### src/rtl/calc_pkg.sv
// Shared definitions for the calculator sequencer: op codes, instruction layout, NOP word, FSM states.
package calc_pkg;

  localparam logic [2:0] OP_AND = 3'b000;
  localparam logic [2:0] OP_ADD = 3'b010;
  localparam logic [2:0] OP_SUB = 3'b110;
  localparam logic [2:0] OP_SLT = 3'b111;

  localparam int INSTR_W  = 12;
  localparam int HALT_BIT = 11;
  localparam int CTRL_LSB = 8;
  localparam int RD_LSB   = 6;
  localparam int WE_LSB   = 4;
  localparam int IMM_LSB  = 0;

  // r0 = r0 + 0: safe to present while the calculator writes every cycle
  localparam logic [INSTR_W-1:0] NOP_WORD = 12'h200;

  typedef enum logic [1:0] {
    ST_IDLE = 2'd0,
    ST_RUN  = 2'd1,
    ST_DONE = 2'd2
  } seq_state_e;

  function automatic logic op_illegal(input logic [2:0] op);
    return !(op inside {OP_AND, OP_ADD, OP_SUB, OP_SLT});
  endfunction

endpackage

### src/rtl/calc_prog_mem.sv
// Program store: DEPTH x 12, synchronous write, combinational read. Contents are not reset.
module calc_prog_mem
  import calc_pkg::*;
#(
  parameter int DEPTH  = 16,
  parameter int ADDR_W = 4
) (
  input  logic               clk,
  input  logic               we,
  input  logic [ADDR_W-1:0]  waddr,
  input  logic [INSTR_W-1:0] wdata,
  input  logic [ADDR_W-1:0]  raddr,
  output logic [INSTR_W-1:0] rdata
);

  logic [DEPTH-1:0][INSTR_W-1:0] mem;

  always_ff @(posedge clk) begin
    if (we) mem[waddr] <= wdata;
  end

  assign rdata = mem[raddr];

endmodule

### src/rtl/calc_sequencer.sv
// Program counter + FSM issuing one calculator instruction per clock from calc_prog_mem.
// Optional CALC_SEQ_ILLEGAL_TRAP_EN: stop the run with a sticky error on an unsupported op code.
module calc_sequencer
  import calc_pkg::*;
#(
  parameter int DEPTH  = 16,
  parameter int ADDR_W = 4
) (
  input  logic              clk,
  input  logic              reset,
  input  logic              prog_we,
  input  logic [ADDR_W-1:0] prog_addr,
  input  logic [11:0]       prog_data,
  input  logic              start,
  output logic [2:0]        control,
  output logic [1:0]        rd_addr,
  output logic [1:0]        we_addr,
  output logic [3:0]        immediate,
  output logic              issue_valid,
  output logic              busy,
  output logic              done,
  output logic              error,
  output logic [ADDR_W-1:0] pc,
  output logic [ADDR_W:0]   issued_cnt
);

  seq_state_e         state;
  logic [ADDR_W-1:0]  fetch_idx;
  logic [INSTR_W-1:0] word;
  logic               halt, illegal, stop, last, start_ok, do_eval;
  logic [ADDR_W:0]    cnt_base, cnt_inc;

  calc_prog_mem #(.DEPTH(DEPTH), .ADDR_W(ADDR_W)) u_mem (
    .clk   (clk),
    .we    (prog_we && state == ST_IDLE),
    .waddr (prog_addr),
    .wdata (prog_data),
    .raddr (fetch_idx),
    .rdata (word)
  );

  // The output registers are loaded straight from the fetched word, so pc
  // always names the word currently on the outputs.
  assign fetch_idx = (state == ST_IDLE) ? '0 : pc + ADDR_W'(1);
  assign last      = (pc == ADDR_W'(DEPTH - 1));
  assign start_ok  = (state == ST_IDLE) && start && !prog_we;
  assign do_eval   = start_ok || (state == ST_RUN && !last);
  assign halt      = word[HALT_BIT];
`ifdef CALC_SEQ_ILLEGAL_TRAP_EN
  assign illegal   = !halt && op_illegal(word[CTRL_LSB +: 3]);
`else
  assign illegal   = 1'b0;
`endif
  assign stop      = halt || illegal;
  assign cnt_base  = start_ok ? '0 : issued_cnt;
  assign cnt_inc   = (cnt_base == (ADDR_W+1)'(DEPTH)) ? cnt_base : cnt_base + 1'b1;

  always_ff @(posedge clk or posedge reset) begin
    if (reset) begin
      state       <= ST_IDLE;
      control     <= OP_ADD;
      rd_addr     <= '0;
      we_addr     <= '0;
      immediate   <= '0;
      issue_valid <= 1'b0;
      busy        <= 1'b0;
      done        <= 1'b0;
      error       <= 1'b0;
      pc          <= '0;
      issued_cnt  <= '0;
    end else begin
      control     <= NOP_WORD[CTRL_LSB +: 3];
      rd_addr     <= NOP_WORD[RD_LSB +: 2];
      we_addr     <= NOP_WORD[WE_LSB +: 2];
      immediate   <= NOP_WORD[IMM_LSB +: 4];
      issue_valid <= 1'b0;
      busy        <= 1'b0;
      done        <= 1'b0;
      if (start_ok) error <= 1'b0;
      if (do_eval) begin
        pc <= fetch_idx;
        if (stop) begin
          state      <= ST_DONE;
          done       <= 1'b1;
          issued_cnt <= cnt_base;
          if (illegal) error <= 1'b1;
        end else begin
          state       <= ST_RUN;
          busy        <= 1'b1;
          issue_valid <= 1'b1;
          control     <= word[CTRL_LSB +: 3];
          rd_addr     <= word[RD_LSB +: 2];
          we_addr     <= word[WE_LSB +: 2];
          immediate   <= word[IMM_LSB +: 4];
          issued_cnt  <= cnt_inc;
        end
      end else if (state == ST_RUN) begin
        state <= ST_DONE;
        done  <= 1'b1;
      end else if (state == ST_DONE) begin
        state <= ST_IDLE;
      end
    end
  end

endmodule

### config.mk
export PLATFORM = ihp-sg13g2
export DESIGN_NAME = calc_sequencer
export DESIGN_NICKNAME = d
export VERILOG_FILES = /design/src/rtl/calc_pkg.sv /design/src/rtl/calc_prog_mem.sv /design/src/rtl/calc_sequencer.sv
export SDC_FILE = /design/constraint.sdc
export NUM_CORES = 1
export LEC_CHECK = 0
export BUFFER_PORTS_ARGS = -buffer_cell sg13g2_buf_4
export CAP_MARGIN = 20
export CORE_MARGIN = 20
export CORE_UTILIZATION = 60
export DETAILED_ROUTE_END_ITERATION = 10
export PLACE_DENSITY_LB_ADDON = 0.2
export SLEW_MARGIN = 25
export SYNTH_ARGS = -nofsm -noshare
export SYNTH_HDL_FRONTEND = slang
export SYNTH_SLANG_ARGS = --single-unit
export TNS_END_PERCENT = 5
### constraint.sdc
create_clock -name clk -period 1.9 [get_ports clk]
set_clock_uncertainty 0.1 [all_clocks]
set_input_delay 0.38 -clock clk [delete_from_list [all_inputs] [get_ports clk]]
set_output_delay 0.38 -clock clk [all_outputs]
set_load 0.02 [all_outputs]
### ihp-sg13g2_excerpts/config.mk
# Some lines of ihp-sg13g2/config.mk
# A value set with ?= is a default, which the design's own settings replace.
export DONT_USE_CELLS += \
sg13g2_lgcp_1 \
sg13g2_sighold \
sg13g2_slgcp_1 \
sg13g2_dfrbp_2
export MIN_ROUTING_LAYER    ?= Metal2
export MAX_ROUTING_LAYER    ?= Metal5
### ihp-sg13g2_excerpts/tech.lef
# Some lines of ihp-sg13g2/lef/sg13g2_tech.lef
LAYER Metal1
  TYPE ROUTING ;
  DIRECTION HORIZONTAL ;
  PITCH 0.42 ;
  WIDTH 0.16 ;
END Metal1
LAYER Metal2
  TYPE ROUTING ;
  DIRECTION VERTICAL ;
  PITCH 0.48 ;
  WIDTH 0.20 ;
END Metal2
LAYER Metal3
  TYPE ROUTING ;
  DIRECTION HORIZONTAL ;
  PITCH 0.42 ;
  WIDTH 0.20 ;
END Metal3
LAYER Metal4
  TYPE ROUTING ;
  DIRECTION VERTICAL ;
  PITCH 0.48 ;
  WIDTH 0.20 ;
END Metal4
LAYER Metal5
  TYPE ROUTING ;
  DIRECTION HORIZONTAL ;
  PITCH 0.42 ;
  WIDTH 0.20 ;
END Metal5
# Some lines of ihp-sg13g2/lef/sg13g2_stdcell.lef
SITE CoreSite
  CLASS CORE ;
  SIZE 0.48 BY 3.78 ;
END CoreSite
### ihp-sg13g2_excerpts/setRC.tcl
# Some lines of ihp-sg13g2/setRC.tcl
# Resistance in kohm and capacitance in pF, per um of wire. Final timing uses extracted values instead.
set_layer_rc -layer Metal2 -resistance 2.53519E-03 -capacitance 1.69121E-04
set_layer_rc -layer Metal3 -resistance 1.54329E-03 -capacitance 1.82832E-04
set_layer_rc -layer Metal4 -resistance 6.31424E-04 -capacitance 1.66454E-04
set_layer_rc -layer Metal5 -resistance 6.84051E-04 -capacitance 8.57431E-05
set_wire_rc -signal -resistance 2.07259E-03 -capacitance 1.73072E-04
set_wire_rc -clock -resistance 2.48603E-03 -capacitance 1.44812E-04
### ihp-sg13g2_excerpts/cells.lib
/* An excerpt, not the whole library; the values are those that the flow read. Cells: for some kinds
   of gate, the type with the most total area after synthesis of run 1. Some cells of the worst
   setup path after layout of run 1 are included. Delay tables are given for some arcs of that path,
   cut to the rows and columns near its slews and loads. Of an arc's conditions, only those that set
   its delay on the path are kept. Further tables are examples, with their first few index points
   only. Other cells, attributes and tables are omitted. */
/* ihp-sg13g2/lib/sg13g2_stdcell_typ_1p20V_25C.lib */
library (sg13g2_stdcell_typ_1p20V_25C) {
  delay_model : table_lookup;
  capacitive_load_unit (1,pf);
  leakage_power_unit : "1pW";
  time_unit : "1ns";
  voltage_unit : "1V";
  input_threshold_pct_fall : 50;
  input_threshold_pct_rise : 50;
  nom_temperature : 25;
  nom_voltage : 1.2;
  output_threshold_pct_fall : 50;
  output_threshold_pct_rise : 50;
  slew_lower_threshold_pct_fall : 20;
  slew_lower_threshold_pct_rise : 20;
  slew_upper_threshold_pct_fall : 80;
  slew_upper_threshold_pct_rise : 80;
  operating_conditions (sg13g2_stdcell_typ_1p20V_25C) {
    process : 1;
    temperature : 25;
    voltage : 1.2;
  }
  power_lut_template (POWER_7x7ds1) {
    variable_1 : input_transition_time;
    variable_2 : total_output_net_capacitance;
  }
  lu_table_template (TIMING_DELAY_7x7ds1) {
    variable_1 : input_net_transition;
    variable_2 : total_output_net_capacitance;
  }
  power_lut_template (passive_POWER_7x1ds1) {
    variable_1 : input_transition_time;
  }
  cell (sg13g2_a21o_1) {
    area : 12.7008;
    pin (X) {
      direction : "output";
      function : "((A1*A2)+B1)";
      timing () {
        related_pin : "A2";
        timing_sense : positive_unate;
        timing_type : combinational;
        when : "!B1";
        cell_fall (TIMING_DELAY_7x7ds1) {
          index_1 ("0.0966, 0.174");
          index_2 ("0.001, 0.0234");
          values ( \
            "0.131804, 0.196942", \
            "0.153553, 0.220067" \
          );
        }
      }
    }
    pin (A1) {
      direction : "input";
      capacitance : 0.00271758;
    }
    pin (A2) {
      direction : "input";
      capacitance : 0.00280734;
    }
    pin (B1) {
      direction : "input";
      capacitance : 0.00263163;
    }
  }
  cell (sg13g2_a22oi_1) {
    area : 10.8486;
    cell_leakage_power : 138.865;
    pin (Y) {
      direction : "output";
      function : "!((A1*A2)+(B1*B2))";
    }
    pin (A1) {
      direction : "input";
      capacitance : 0.00310361;
    }
    pin (A2) {
      direction : "input";
      capacitance : 0.00309569;
    }
    pin (B1) {
      direction : "input";
      capacitance : 0.00303787;
    }
    pin (B2) {
      direction : "input";
      capacitance : 0.00301539;
    }
  }
  cell (sg13g2_buf_1) {
    area : 7.2576;
    cell_leakage_power : 110.317;
    pin (X) {
      direction : "output";
      function : "A";
    }
    pin (A) {
      direction : "input";
      capacitance : 0.00226339;
    }
  }
  cell (sg13g2_dfrbpq_1) {
    area : 48.9888;
    cell_leakage_power : 510.516;
    pin (Q) {
      direction : "output";
      function : "IQ";
      timing () {
        related_pin : "CLK";
        timing_sense : non_unate;
        timing_type : rising_edge;
        cell_rise (TIMING_DELAY_7x7ds1) {
          index_1 ("0.0186, 0.0966");
          index_2 ("0.0234, 0.039, 0.0648");
          values ( \
            "0.221556, 0.264872, 0.336742", \
            "0.259702, 0.303134, 0.374646" \
          );
        }
      }
    }
    pin (CLK) {
      direction : "input";
      capacitance : 0.00276968;
      internal_power () {
        rise_power (passive_POWER_7x1ds1) {
          index_1 ("0.0186, 0.0966");
          values ( \
            "0.0110468, 0.0106605" \
          );
        }
      }
    }
    pin (D) {
      direction : "input";
      capacitance : 0.00141962;
    }
    pin (RESET_B) {
      direction : "input";
      capacitance : 0.00508666;
    }
    ff (IQ,IQN) {
      clear : "RESET_B'";
      clocked_on : "CLK";
      next_state : "D";
    }
  }
  cell (sg13g2_mux2_1) {
    area : 18.144;
    cell_leakage_power : 246.339;
    pin (X) {
      direction : "output";
      function : "(!S*A0)+(S*A1)";
      internal_power () {
        related_pin : "S";
        rise_power (POWER_7x7ds1) {
          index_1 ("0.0186, 0.0966, 0.174");
          index_2 ("0.001, 0.0234");
          values ( \
            "0.00907677, 0.00945737", \
            "0.00898543, 0.00934673", \
            "0.00895423, 0.00924473" \
          );
        }
      }
    }
    pin (A0) {
      direction : "input";
      capacitance : 0.00278055;
    }
    pin (A1) {
      direction : "input";
      capacitance : 0.00288461;
    }
    pin (S) {
      direction : "input";
      capacitance : 0.00505031;
    }
  }
  cell (sg13g2_or3_1) {
    area : 12.7008;
    pin (X) {
      direction : "output";
      function : "(A+B+C)";
      timing () {
        related_pin : "C";
        timing_sense : positive_unate;
        timing_type : combinational;
        cell_rise (TIMING_DELAY_7x7ds1) {
          index_1 ("0.174, 0.3294");
          index_2 ("0.001, 0.0234");
          values ( \
            "0.11542, 0.183625", \
            "0.147481, 0.219189" \
          );
        }
      }
    }
    pin (A) {
      direction : "input";
      capacitance : 0.00259423;
    }
    pin (B) {
      direction : "input";
      capacitance : 0.00252763;
    }
    pin (C) {
      direction : "input";
      capacitance : 0.00240308;
    }
  }
  cell (sg13g2_xnor2_1) {
    area : 14.5152;
    pin (Y) {
      direction : "output";
      function : "!(A^B)";
      timing () {
        related_pin : "B";
        timing_sense : non_unate;
        timing_type : combinational;
        cell_fall (TIMING_DELAY_7x7ds1) {
          index_1 ("0.174, 0.3294");
          index_2 ("0.001, 0.0234");
          values ( \
            "0.0833229, 0.204682", \
            "0.103702, 0.256029" \
          );
        }
      }
    }
    pin (A) {
      direction : "input";
      capacitance : 0.00562179;
    }
    pin (B) {
      direction : "input";
      capacitance : 0.00508831;
    }
  }
}
## Yosys cells after proc, flatten, opt, wreduce, memory -nomap -nowiden

Index checks and enable logic that the tools add are counted.

- Bits in registers: 216
- Word-level logic and storage cells: 70

- Add/sub/neg operators: 2
- $lt $le $gt $ge: 3
- Eq/ne operators: 4
- Mux-type cells: 26
- Reductions and logical operators: 10

Operator list:

| cell | number |
|---|---|
| bitwise mux 192 bit | 1 |
| binary-select mux 12 bit (select 4 bit) | 1 |
| demux 12 bit (select 4 bit) | 1 |
| 2-to-1 mux 12 bit | 2 |
| 2-to-1 mux 2 bit | 8 |
| 2-to-1 mux 5 bit | 3 |
| 2-to-1 mux 4 bit | 3 |
| < comparator 4 x 5 -> 1 bit (second input constant) | 2 |
| 2-to-1 mux 3 bit | 2 |
| adder 5 x 1 -> 5 bit (second input constant) | 1 |
| equality test 5 bit (second input constant) | 1 |
| logical AND 1 bit | 5 |
| 2-to-1 mux 1 bit | 5 |
| adder 4 x 1 -> 4 bit (second input constant) | 1 |
| equality test 4 bit (second input constant) | 1 |
| >= comparator 4 x 1 -> 1 bit (second input constant) | 1 |
| nonzero test 3 bit | 1 |
| equality test 2 x 1 -> 1 bit (second input constant) | 1 |
| equality test 2 bit (second input constant) | 1 |
| logical NOT 1 bit | 2 |
| logical NOT 2 bit | 1 |
| logical OR 1 bit | 1 |

## Longest topological paths before layout

Gate-level depths: netlist of run 1.

- Depth in word-level cells: 7
- Mapped depth: 11

## By module

A second synthesis of run 1 with hierarchy kept.

- Cells, all modules: 667
- Area total of the unflattened synthesis: 18152.1 sq um

By module, submodules not included:

| module | times used | cells each | area each (sq um) | sequential area each (sq um) |
|---|---|---|---|---|
| calc_prog_mem | 1 | 555 | 16111.0 | 9405.8 |
| calc_sequencer | 1 | 112 | 2041.2 | 1175.7 |

## Least setup slack after synthesis of run 1

OpenSTA, ideal clock, no wires.

- Path type: register to register
- From: reg pc[2]
- To: reg state[0]
- Arrival: 1.235 ns
- Data required time: 1.677 ns
- Setup slack: 0.442 ns
- Stages on the path, launching flop included: 11
- Clock period less this slack: 1.458 ns
- Cell sequence: dfrbpq_1 buf_4 xor2_1 nand4_1 and4_1 or3_1 buf_8 nand3_1 buf_4 buf_16 o21ai_1

- Cells in the longest elaborated chain, start to end: 6

Ends and longest elaborated chain:

| what | RTL line | text |
|---|---|---|
| start: declaration | calc_sequencer.sv:23 | `output logic [ADDR_W-1:0] pc,` |
| start signal: assignment | calc_sequencer.sv:81 | `pc <= fetch_idx;` |
| adder 4 x 1 -> 4 bit | calc_sequencer.sv:44 | `assign fetch_idx = (state == ST_IDLE) ? '0 : pc + ADDR_W'(1);` |
| 2-to-1 mux 4 bit | calc_sequencer.sv:44 |  |
| binary-select mux 12 bit (select 4 bit) | calc_prog_mem.sv:22 | `assign rdata = mem[raddr];` |
| 2-to-1 mux 12 bit (implied by the code) | calc_prog_mem.sv:22 |  |
| 2-to-1 mux 2 bit | calc_sequencer.sv:82 | `if (stop) begin` |
| 2-to-1 mux 2 bit | calc_sequencer.sv:80 | `if (do_eval) begin` |
| end signal: assignment | calc_sequencer.sv:83 | `state <= ST_DONE;` |
| end signal: assignment | calc_sequencer.sv:88 | `state <= ST_RUN;` |
| end signal: assignment | calc_sequencer.sv:98 | `state <= ST_DONE;` |
| end: declaration | calc_sequencer.sv:27 | `seq_state_e state;` |

Parallel ways exist; a longest one is shown, timed or not. The select of a mux whose other input is x is not followed.
A chain may end at the register's enable or synchronous reset.

## Worst setup path after layout of run 1

- From: reg pc[2]
- To: reg control[2]

- Cells in the longest elaborated chain, start to end: 6

Ends and longest elaborated chain:

| what | RTL line | text |
|---|---|---|
| adder 4 x 1 -> 4 bit | calc_sequencer.sv:44 |  |
| 2-to-1 mux 4 bit | calc_sequencer.sv:44 |  |
| binary-select mux 12 bit (select 4 bit) | calc_prog_mem.sv:22 |  |
| 2-to-1 mux 12 bit (implied by the code) | calc_prog_mem.sv:22 |  |
| 2-to-1 mux 3 bit | calc_sequencer.sv:82 |  |
| 2-to-1 mux 3 bit * | calc_sequencer.sv:80 |  |
| end signal: assignment | calc_sequencer.sv:72 | `control <= NOP_WORD[CTRL_LSB +: 3];` |
| end signal: assignment | calc_sequencer.sv:91 | `control <= word[CTRL_LSB +: 3];` |
| end: declaration | calc_sequencer.sv:15 | `output logic [2:0] control,` |

Mark *: on every way between the ends. The rest lies on a longest branch, timed or not. The select of a mux whose other input is x is not followed.

## Use of the excerpt's cells after synthesis of run 1

Cells by type:

| cell | number | area of all instances (sq um) |
|---|---|---|
| dfrbpq_1 | 216 | 10581.6 |
| mux2_1 | 200 | 3628.8 |
| buf_1 | 35 | 254.0 |
| a22oi_1 | 22 | 238.7 |
| xnor2_1 | 3 | 43.5 |
| a21o_1 | 2 | 25.4 |
| or3_1 | 2 | 25.4 |
| other types (30) | 206 | 3449.2 |
| all cells | 686 | 18246.6 |

## Slew, load and delay along the final worst setup path of run 1

Loads are pin plus wire capacitance. Wire resistance can move a delay away from a plain table lookup.

- Path type: register to register
- Launch clock arrival: 0.3013 ns

Arcs:

| cell | timing arc | edges | wire delay to the input (ns) | input slew (ns) | output load (pF) | arc delay (ns) |
|---|---|---|---|---|---|---|
| dfrbpq_1 | CLK to Q | rise to rise | 0.0000 | 0.0265 | 0.0551 | 0.3126 |
| xnor2_1 | B to Y | rise to fall | 0.0006 | 0.2276 | 0.0179 | 0.1900 |
| a21o_1 | A2 to X | fall to fall | 0.0002 | 0.1384 | 0.0102 | 0.1707 |
| a221oi_1 | A2 to Y | fall to rise | 0.0001 | 0.0484 | 0.0104 | 0.2137 |
| or3_1 | C to X | rise to rise | 0.0002 | 0.1915 | 0.0168 | 0.1673 |
| nand3_1 | B to Y | rise to fall | 0.0001 | 0.0786 | 0.0063 | 0.1068 |
| buf_1 | A to X | fall to fall | 0.0000 | 0.0813 | 0.0602 | 0.2160 |
| a21oi_1 | B1 to Y | fall to rise | 0.0028 | 0.1905 | 0.0038 | 0.1107 |

- Arrival: 1.7930 ns
- Data required time: 1.9670 ns
- Setup slack: 0.1740 ns

==> results of run 1 <==
==> kinds of logic after synthesis <==
| kind of cell | Yosys count | synth area share (%) |
|---|---|---|
| multiplexers | 244 | 29.1 |
| flip-flops | 216 | 58.0 |
| buffers and inverters | 87 | 4.85 |
| other | 2 | 0.0796 |
| AND/OR/NAND/NOR | 81 | 4.42 |
| AO/OA/AOI/OAI | 52 | 3.26 |
| XOR/XNOR | 4 | 0.318 |
==> placed cells by master, fill, tap and decap left out, types with 7 or more instances in the layout <==
cell      count
a21oi_2       9
nor2_2       12
o21ai_1       7
nand2b_1      8
inv_1        11
buf_16       28
nor2_1       13
buf_1        81
buf_2        15
mux4_1       44
dfrbpq_1    216
tiehi       192
nand4_1       7
buf_4        47
a21oi_1       7
mux2_1      200
a22oi_1      22
nor3_1        7
==> routing by layer <==
| layer | wire length [um] | global-route usage, % | vias up |
|---|---|---|---|
| Metal4 | 563 | 0.126 | 0 |
| Metal2 | 17300 | 23.2 | 2868 |
| Metal3 | 15100 | 15.9 | 113 |
| Metal5 | 0 | 0 | - |
| Metal1 | - | - | 3103 |
==> power groups by stage <==
stage / logic [mW] / registers, mW / clock network, mW
final: 0.268 / 6.15 / 3.60
after floorplan: 0.199 / 6.20 / 0
after CTS: 0.258 / 6.15 / 3.61
after global routing: 0.287 / 6.15 / 3.76
after detailed placement: 0.257 / 6.20 / 0
after global placement: 0.250 / 6.20 / 0
==> sequential cells by signal, indices dropped and copies added, names as in the netlist <==
signal,flops
u_mem.mem,192
busy,1
immediate,4
pc,4
issued_cnt,5
rd_addr,2
done,1
control,3
we_addr,2
state,2
==> worst register-to-register path, stage delays in order, from the launching register on <==
cell      delay [ns]
dfrbpq_1        0.31
xnor2_1         0.19
a21o_1          0.17
a221oi_1        0.21
or3_1           0.17
nand3_1         0.11
buf_1           0.22
a21oi_1         0.11
==> cell type report <==
type	count	area share, %
Inverter	12	0.327
Clock buffer	33	6.42
Timing Repair Buffer	144	6.61
Sequential cell	216	48.9
Tie cell	193	6.47
Multi-Input combinational cell	381	31.3
==> worst max path at each step <==
| stage | cells past startpoint | start | slack, ns | to |
|---|---|---|---|---|
| global route | 7 | pc[2] | 0.006 | control[2] |
| CTS | 8 | pc[2] | 0.14 | control[1] |
| global placement | 6 | prog_addr[2] | 0.18 | u_mem.mem[178] |
| floorplan | 10 | pc[2] | 0.44 | state[0] |
| detailed placement | 6 | prog_addr[2] | 0.18 | u_mem.mem[174] |
| finish | 7 | pc[2] | 0.17 | control[2] |
==> through the flow <==
stage                     cells  area (sq um)
after floorplan             877         19600
after global placement      946         20200
after detailed placement    946         20200
after CTS                   979         21600
after global routing        979         21600
final                       979         21600
==> summary.txt, run 1 <==
Run status
  • Run status: completed

Logic synthesis
  • Area leader, netlist: dfrbpq_1
  • Post-Syn Area: between 15000 and 20000 sq um
  • Avg Inst Size Synth: roughly 27 sq um
  • Top-area cell type share of the netlist area: 58.0%
  • Seq/Total Area, Yosys: between 50% and 60%
  • Top FF cell, synth: dfrbpq_1
  • Synth Warn #: 1
  • Top cells by area, synth: dfrbpq_1 (58%), mux2_1 (20%), mux4_1 (9.2%)
  • Top-count cell post-synth: dfrbpq_1
  • Post-synthesis cell count: between 600 and 700
  • Synth top cells by count: dfrbpq_1 (216), mux2_1 (200), mux4_1 (44)
  • Synth cell types: 37
  • Flops & latches, synth: around 220

Worst setup path
  • Crit start category: flop
  • Worst path buffer plus inverter count: 1
  • End of the worst register-to-register path: control[2]
  • Critical Path AT: between 1.5 and 2 ns
  • CP cell instances: xnor2_1 > a21o_1 > a221oi_1 > or3_1 > nand3_1 > buf_1 > a21oi_1
  • CP Capture Type: flop
  • FF-to-FF Start: pc[2]
  • Critical Path Fanout Max: 8
  • R2R cell count: 7
  • R2r setup slk: about 0.17 ns
  • Crit path max-delay family: compound AO/OA/AOI/OAI gates
  • CP max-delay cell: dfrbpq_1
  • Max incr delay on CP: 0.31 ns
  • Worst Setup Path Type: flop to flop
  • Required @ worst endpoint: roughly 2 ns

Clock network
  • Worst skew pair latency: 0.30 ns
  • Post-CTS setup buffers: 0
  • Htree depth: 2
  • TritonCTS clock tree: done
  • CTS resizes: 0
  • CTS root buf: buf_8
  • Hold-fix buffers, CTS: 0
  • CTS Buf Count: 32
  • CTS Buffer Depth: 3
  • Clock Pin Slew Worst Setup and Hold Paths: ~0.03 ns
  • Sink Count: between 200 and 250

Worst hold path
  • Worst Hold Depth: 2
  • Min-Delay Path Class: input port to flop
  • Hold worst-path end: u_mem.mem[126]
  • Hold Crit Start: prog_data[6]

Placed design
  • Detailed placement HPWL: 24700 um
  • Gpl congestion: 0.471
  • I/O Buffers: 42
  • Dpl ws: between 0.15 and 0.2 ns

Floorplanning
  • Initial Utilization: 61.7%
  • Site Rows: between 40 and 50
  • Die width: between 200 and 250 um
  • I/O pins: 44
  • Core ar.: 29600 sq um
  • Chip Height: 214 um
  • Die area: approximately 46000 sq um
  • Tapcells: 0

Power and ir drop
  • Sequential Power Share: between 60 and 70%
  • Total power: roughly 10 mW
  • Peak supply drop: about 26 mV
  • P_int: 8.59 mW
  • Combinational share of power: under 10%
  • Sw frac: approximately 14%
  • Clock share of power: around 36%
  • Power density over the cells: between 400 and 500 nW/um^2
  • P_leak: 647 nW
  • Psw: about 1.4 mW

Timing
  • Max-slew violations: 0
  • Worst hold slack: between 0.15 and 0.2 ns
  • Worst Tran Pin Value: approximately 0.37 ns
  • Minimum clock period: roughly 1.7 ns
  • # setup viols final: 0
  • Fmax: between 500 and 600 MHz
  • Max-fanout violation count: 0
  • Final clock period utilization by the worst path: roughly nine tenths
  • Slew HR: 85.2%
  • Setup TNS: 0 ns
  • Hold Vio Cnt, Final: 0
  • Worst setup margin: about 0.17 ns
  • RSZ-0062 raised after global routing: no

Cells and area
  • Final Util: between 70% and 80%
  • Share of layout cells above drive strength 1: between 10% and 20%
  • Register area: between 10000 and 15000 sq um
  • ANT cells: 0
  • Fillers: 1166
  • Area growth from synthesis to layout: 18.6%
  • Nets@finish: 1000
  • Area taken by multi-input logic gates: 6770 sq um

Drt
  • Post-DRT Antenna Nets: 0
  • Drt first pass iters: 4
  • Via density: 6.21
  • WL/cell: between 30 and 40 um
  • Routed WL: roughly 33000 um
  • DRT iter0 DRCs: between 200 and 300
  • DR vias: 6084
  • Residual DRC: 0

Global routing
  • GRT overflow: 0
  • Total GRT Usage: approximately a tenth
  • Initial antenna violation count: 0
  • Largest net degree at the start of global routing: 9
  • Vias in the first global route: about 6700
  • First-pass GRT wire length: around 50000 um

Job
  • Max_cap viols: 0
Power figures use the tool's default switching activity.
==> inputs of run 2 (changes only) <==
- CELL_PAD_IN_SITES_DETAIL_PLACEMENT: not set -> 2
- CELL_PAD_IN_SITES_GLOBAL_PLACEMENT: not set -> 2
- CORE_UTILIZATION: 60 -> 47
==> summary.txt, run 2 (synthesized netlist as in run 1, its figures left out) <==
Timing
  • Max-slew violations: 0 (unchanged)
  • RSZ-0062 raised after global routing: no
  • Max-fanout violation count: 0 (unchanged)
  • # setup viols final: 0 (unchanged)
  • Setup TNS: 0 ns (unchanged)
  • Slew HR: 83.1% (-2.1 points)
  • Final clock period utilization by the worst path: 96.3% (+5.5 points)
  • Fmax: 546 MHz (-5.7%)
  • Hold Vio Cnt, Final: 0 (unchanged)
  • Worst Tran Pin Value: 0.423 ns (+0.0525 ns)
  • Worst hold slack: 0.172 ns (-0.00121 ns)
  • Minimum clock period: 1.83 ns (+0.104 ns)

Global routing
  • Initial antenna violation count: 0 (unchanged)
  • Vias in the first global route: 6980 (+3.7%)
  • First-pass GRT wire length: 57500 um (+15%)
  • GRT overflow: 0 (unchanged)
  • Total GRT Usage: 9.20% (-0.40 points)
  • Largest net degree at the start of global routing: 9 (unchanged)

Drt
  • DRT iter0 DRCs: 257 (-9.5%)
  • DR vias: 6197 (+1.9%)
  • Via density: 6.33 (+1.9%)
  • Highest metal used: Metal4
  • Metal4 Wirelength: 520 um (-7.6%)
  • Routed WL: 38700 um (+17%)
  • Drt first pass iters: 5 (+1)
  • WL/cell: 39.5 um (+17%)
  • Metal2 wire length: 21600 um (+25%)
  • Residual DRC: 0 (unchanged)
  • Routed length on Metal3: 16600 um (+9.6%)
  • Post-DRT Antenna Nets: 0 (unchanged)

Clock network
  • TritonCTS clock tree: done
  • Hold-fix buffers, CTS: 0 (unchanged)
  • CTS Buf Count: 32 (unchanged)
  • Htree depth: 2 (unchanged)
  • Clock Pin Slew Worst Setup and Hold Paths: 0.03 ns (about the same)
  • CTS Buffer Depth: 3 (unchanged)
  • CTS resizes: 0 (unchanged)
  • CTS root buf: buf_8
  • Worst skew pair latency: 0.31 ns (about the same)
  • Post-CTS setup buffers: 0 (unchanged)
  • Sink Count: 216 (unchanged)

Power and ir drop
  • Clock share of power: 36.2% (+0.3 points)
  • Sequential Power Share: 61.2% (-0.2 points)
  • Combinational share of power: 2.7% (about the same)
  • Power density over the cells: 462 nW/um^2 (-0.12%)
  • Psw: 1.46 mW (+2.6%)
  • Sw frac: 14.5% (+0.32 points)
  • P_leak: 1140 nW (+77%)
  • Peak supply drop: 11.6 mV (-55%)
  • P_int: 8.59 mW (about the same)

Cells and area
  • ANT cells: 0 (unchanged)
  • Largest register FFs: 192 (unchanged)
  • Nets@finish: 1000 (unchanged)
  • Commonest non-fill, non-tap cells in the layout: dfrbpq_1 (216), mux2_1 (200), tiehi (192), buf_1 (78), buf_4 (49)
  • Top reg by flops: u_mem.mem
  • Area growth from synthesis to layout: 19.1%
  • Top Registers: u_mem.mem x192, issued_cnt x5
  • Share of layout cells above drive strength 1: 13.1% (+0.31 points)
  • Fin cells: 979 (unchanged)
  • Most common cell after layout, fill and taps aside: dfrbpq_1
  • Final instance area: 21700 sq um (+0.48%)

Worst setup path
  • Required @ worst endpoint: 1.98 ns (about the same)
  • CP Capture Type: flop
  • Critical Path Fanout Max: 8 (unchanged)
  • Worst Setup Path Type: flop to flop
  • Worst path buffer plus inverter count: 3 (+2)
  • Top cell by count, worst path: buf_1
  • CP max-delay cell: dfrbpq_1
  • Crit start category: flop
  • CP cell instances: buf_1 > mux2_1 > a221oi_1 > or3_1 > nand3_1 > buf_1 > inv_4 > and3_1
  • Max incr delay on CP: 0.26 ns (-0.05 ns)
  • Crit path max-delay family: buffers and inverters
  • Critical Path AT: 1.91 ns (+0.12 ns)

Placed design
  • I/O Buffers: 42 (unchanged)
  • Placed standard-cell area: 20300 sq um (+0.44%)
  • Placed cell count: 944 (-0.21%)
  • Gpl congestion: 0.467 (-0.93%)
  • Detailed placement HPWL: 29000 um (+17%)

Floorplanning
  • Chip Height: 237 um (+11%)
  • Die width: 237 um (+11%)
  • Core ar.: 37900 sq um (+28%)
  • Initial Utilization: 48.1% (-14 points)
  • I/O pins: 44 (unchanged)
  • Tapcells: 0 (unchanged)
  • Site Rows: 51 (+13%)
  • Die area: 56200 sq um (+22%)

Job
  • Max_cap viols: 0 (unchanged)

Run status
  • Run status: completed

Worst hold path
  • Min-Delay Path Class: input port to flop
[run 2: worst reg2reg max path, stage by stage, from the launching register on]
cell      delay (ns)
dfrbpq_1        0.26
buf_1           0.23
mux2_1          0.23
a221oi_1        0.23
or3_1           0.18
nand3_1         0.13
buf_1           0.17
inv_4           0.05
and3_1          0.12
[run 2: final timing paths]
| path | from | endpoint | cells past startpoint | slack, ns |
|---|---|---|---|---|
| worst max register to register | pc[2] | control[1] | 8 | 0.07 |
| min in group asynchronous | reset | busy | 2 | 0.31 |
| worst min register to register | u_mem.mem[123] | u_mem.mem[123] | 1 | 0.22 |
| worst max-delay path | pc[2] | control[1] | 8 | 0.07 |
| max in group asynchronous | reset | immediate[1] | 3 | 1.02 |
| worst min-delay path | prog_data[9] | u_mem.mem[129] | 2 | 0.17 |
[run 2: power by group through the flow]
stage          registers, mW  clock network (mW)  logic (mW)
6_report                6.15                3.63       0.269
5_1_grt                 6.14                3.80       0.291
4_1_cts                 6.15                3.65       0.258
3_5_place_dp            6.20                   0       0.256
3_3_place_gp            6.20                   0       0.249
2_1_floorplan           6.20                   0       0.199
[run 2: per-layer routing]
metal | vias up | global-route usage (%)
Metal5 | - | 0
Metal4 | 0 | 0.0625
Metal3 | 58 | 14.2
Metal2 | 3010 | 23.6
Metal1 | 3129 | -
[run 2: final cells by class]
class | count | area (sq um)
tie cells | 193 | 1400
inverters | 12 | 70.8
repair buffers | 144 | 1530
fillers | 2022 | 16200
flip-flops and latches | 216 | 10600
multi-input cells | 381 | 6770
clock buffers | 33 | 1390
[run 2: stage by stage]
stage	setup slack, ns	utilization (%)	total power, mW
6_report	0.0696	57.3	10.1
5_1_grt	0.00471	57.3	10.2
4_1_cts	0.0142	57.3	10.1
3_5_place_dp	0.0458	53.6	6.46
3_3_place_gp	0.129	53.6	6.45
2_1_floorplan	0.442	-	6.40
==> inputs of run 3 (changes only) <==
- clock period: 1.9 -> 1.75 ns (I/O delays scaled with it)
==> summary.txt, run 3 (synthesized netlist as in run 1, its figures left out) <==
Worst setup path
  • CP Capture Type: flop
  • Critical Path Fanout Max: 8 (unchanged)
  • R2R cell count: 8 (unchanged)
  • Worst path buffer plus inverter count: 2 (-1)
  • Max incr delay on CP: 0.26 ns (about the same)
  • Required @ worst endpoint: 1.83 ns (-0.15 ns)
  • Critical Path AT: 1.71 ns (-0.20 ns)
  • Worst Setup Path Type: flop to flop
  • Crit path max-delay family: buffers and inverters
  • Crit start category: flop
  • End of the worst register-to-register path: control[2]
  • FF-to-FF Start: pc[0]
  • R2r setup slk: 0.12 ns (+0.05 ns)
  • CP max-delay cell: dfrbpq_1
  • CP cell instances: and2_1 > xnor2_1 > nor2_1 > buf_4 > buf_2 > mux4_1 > a22oi_1 > a21oi_1

Cells and area
  • Commonest non-fill, non-tap cells in the layout: dfrbpq_1 (215), mux2_1 (200), tiehi (192), buf_1 (59), buf_4 (50)
  • Share of layout cells above drive strength 1: 15.1% (+2.0 points)
  • Nets@finish: 1000 (unchanged)
  • Largest register FFs: 192 (unchanged)
  • ANT cells: 0 (unchanged)
  • Area taken by multi-input logic gates: 6770 sq um (unchanged)
  • Register area: 10600 sq um (about the same)
  • Final Util: 57.5% (+0.22 points)
  • Top reg by flops: u_mem.mem
  • Fillers: 2013 (-0.45%)
  • Most common cell after layout, fill and taps aside: dfrbpq_1
  • Area growth from synthesis to layout: 19.6%
  • Fin cells: 979 (unchanged)
  • Top Registers: u_mem.mem x192, issued_cnt x5

Run status
  • Run status: completed

Floorplanning
  • Site Rows: 51 (unchanged)
  • Die width: 237 um (unchanged)
  • Tapcells: 0 (unchanged)
  • Initial Utilization: 48.1% (unchanged)
  • Core ar.: 37900 sq um (unchanged)
  • Chip Height: 237 um (unchanged)
  • Die area: 56200 sq um (unchanged)
  • I/O pins: 44 (unchanged)

Timing
  • Setup TNS: 0 ns (unchanged)
  • Hold Vio Cnt, Final: 0 (unchanged)
  • # setup viols final: 0 (unchanged)
  • Final clock period utilization by the worst path: 92.9% (-3.4 points)
  • Fmax: 615 MHz (+13%)
  • Max-slew violations: 0 (unchanged)
  • Max-fanout violation count: 0 (unchanged)
  • Slew HR: 89.1% (+6.0 points)
  • Minimum clock period: 1.63 ns (-0.204 ns)
  • Worst Tran Pin Value: 0.273 ns (-0.150 ns)
  • RSZ-0062 raised after global routing: no

Drt
  • Drt first pass iters: 4 (-1)
  • Routed WL: 37500 um (-3.0%)
  • Residual DRC: 0 (unchanged)
  • Post-DRT Antenna Nets: 0 (unchanged)
  • Via density: 6.17 (-2.5%)
  • DRT iter0 DRCs: 265 (+3.1%)
  • DR vias: 6044 (-2.5%)
  • WL/cell: 38.3 um (-3.0%)

Power and ir drop
  • Power density over the cells: 500 nW/um^2 (+8.1%)
  • Sequential Power Share: 61.2% (about the same)
  • Sw frac: 14.5% (-0.046 points)
  • Combinational share of power: 2.7% (about the same)
  • Clock share of power: 36.1% (about the same)
  • P_int: 9.33 mW (+8.6%)
  • Peak supply drop: 17.6 mV (+52%)
  • Psw: 1.58 mW (+8.2%)
  • P_leak: 1140 nW (-0.29%)

Clock network
  • CTS root buf: buf_8
  • Worst skew pair latency: 0.31 ns (about the same)
  • CTS Buffer Depth: 3 (unchanged)
  • Htree depth: 2 (unchanged)
  • Clock Pin Slew Worst Setup and Hold Paths: 0.03 ns (about the same)
  • Sink Count: 216 (unchanged)
  • TritonCTS clock tree: done
  • CTS Buf Count: 32 (unchanged)

Global routing
  • Vias in the first global route: 6895 (-1.2%)
  • Total GRT Usage: 8.95% (-0.25 points)
  • GRT overflow: 0 (unchanged)
  • First-pass GRT wire length: 56400 um (-1.9%)
  • Initial antenna violation count: 0 (unchanged)
  • Largest net degree at the start of global routing: 9 (unchanged)

Placed design
  • Detailed placement HPWL: 28500 um (-1.7%)
  • Gpl congestion: 0.465 (-0.36%)
  • I/O Buffers: 42 (unchanged)
  • Placed cell count: 945 (+0.11%)

Job
  • Max_cap viols: 0 (unchanged)

Worst hold path
  • Hold Crit Start: prog_data[9]
  • Hold worst-path end: u_mem.mem[129]
  • Min-Delay Path Class: input port to flop
  • Worst Hold Depth: 2 (unchanged)
-- run 3: changes by cell type in the layout (fill, tap and decap cells not counted) --
cell and delta:
buf_1 -19, buf_2 +15, buf_4 +1, buf_8 +3, dfrbpq_1 -1, dfrbpq_2 +1
-- run 3: cell type report --
cell class	count	share of cell area, %
multi-input cells	381	31.0
repair buffers	144	7.41
inverters	12	0.324
tie cells	193	6.42
clock buffers	33	6.36
flip-flops and latches	216	48.5
-- run 3: timing repair --
action,in CTS,in global routing
gates resized for setup,0,7
setup buffers,0,1
hold buffers,0,0
endpoints found under the setup margin,0,13
-- run 3: power groups by stage --
stage,Sequential [mW],Clock [mW],Combinational (mW)
after floorplan,6.73,0,0.216
after global placement,6.73,0,0.277
after detailed placement,6.73,0,0.283
after CTS,6.67,3.95,0.285
after global routing,6.67,4.12,0.323
final,6.68,3.94,0.297
-- run 3: stage by stage --
step                worst slack (ns)  power (mW)  area (sq um)  hold WS, ns
finish                         0.124        10.9         21800        0.150
floorplan                      0.292        6.95         19600        0.198
detailed placement            0.0572        7.02         20400        0.209
global placement               0.135        7.01         20400        0.208
CTS                           0.0276        10.9         21800        0.135
global route                  0.0121        11.1         21800        0.127
-- run 3: how the worst max path moves through the flow --
stage,cells past startpoint,to,slack [ns],from
finish,8,control[2],0.12,pc[0]
global route,8,control[2],0.01,pc[0]
CTS,8,control[1],0.03,pc[1]
detailed placement,8,control[1],0.06,pc[2]
global placement,7,immediate[1],0.14,state[1]
floorplan,10,state[0],0.29,pc[2]
-- run 3: per-layer routing --
| metal | GRT usage, % | wire length, um |
|---|---|---|
| Metal5 | 0 | 6 |
| Metal4 | 0.109 | 283 |
| Metal3 | 14.3 | 16300 |
| Metal2 | 22.2 | 21000 |
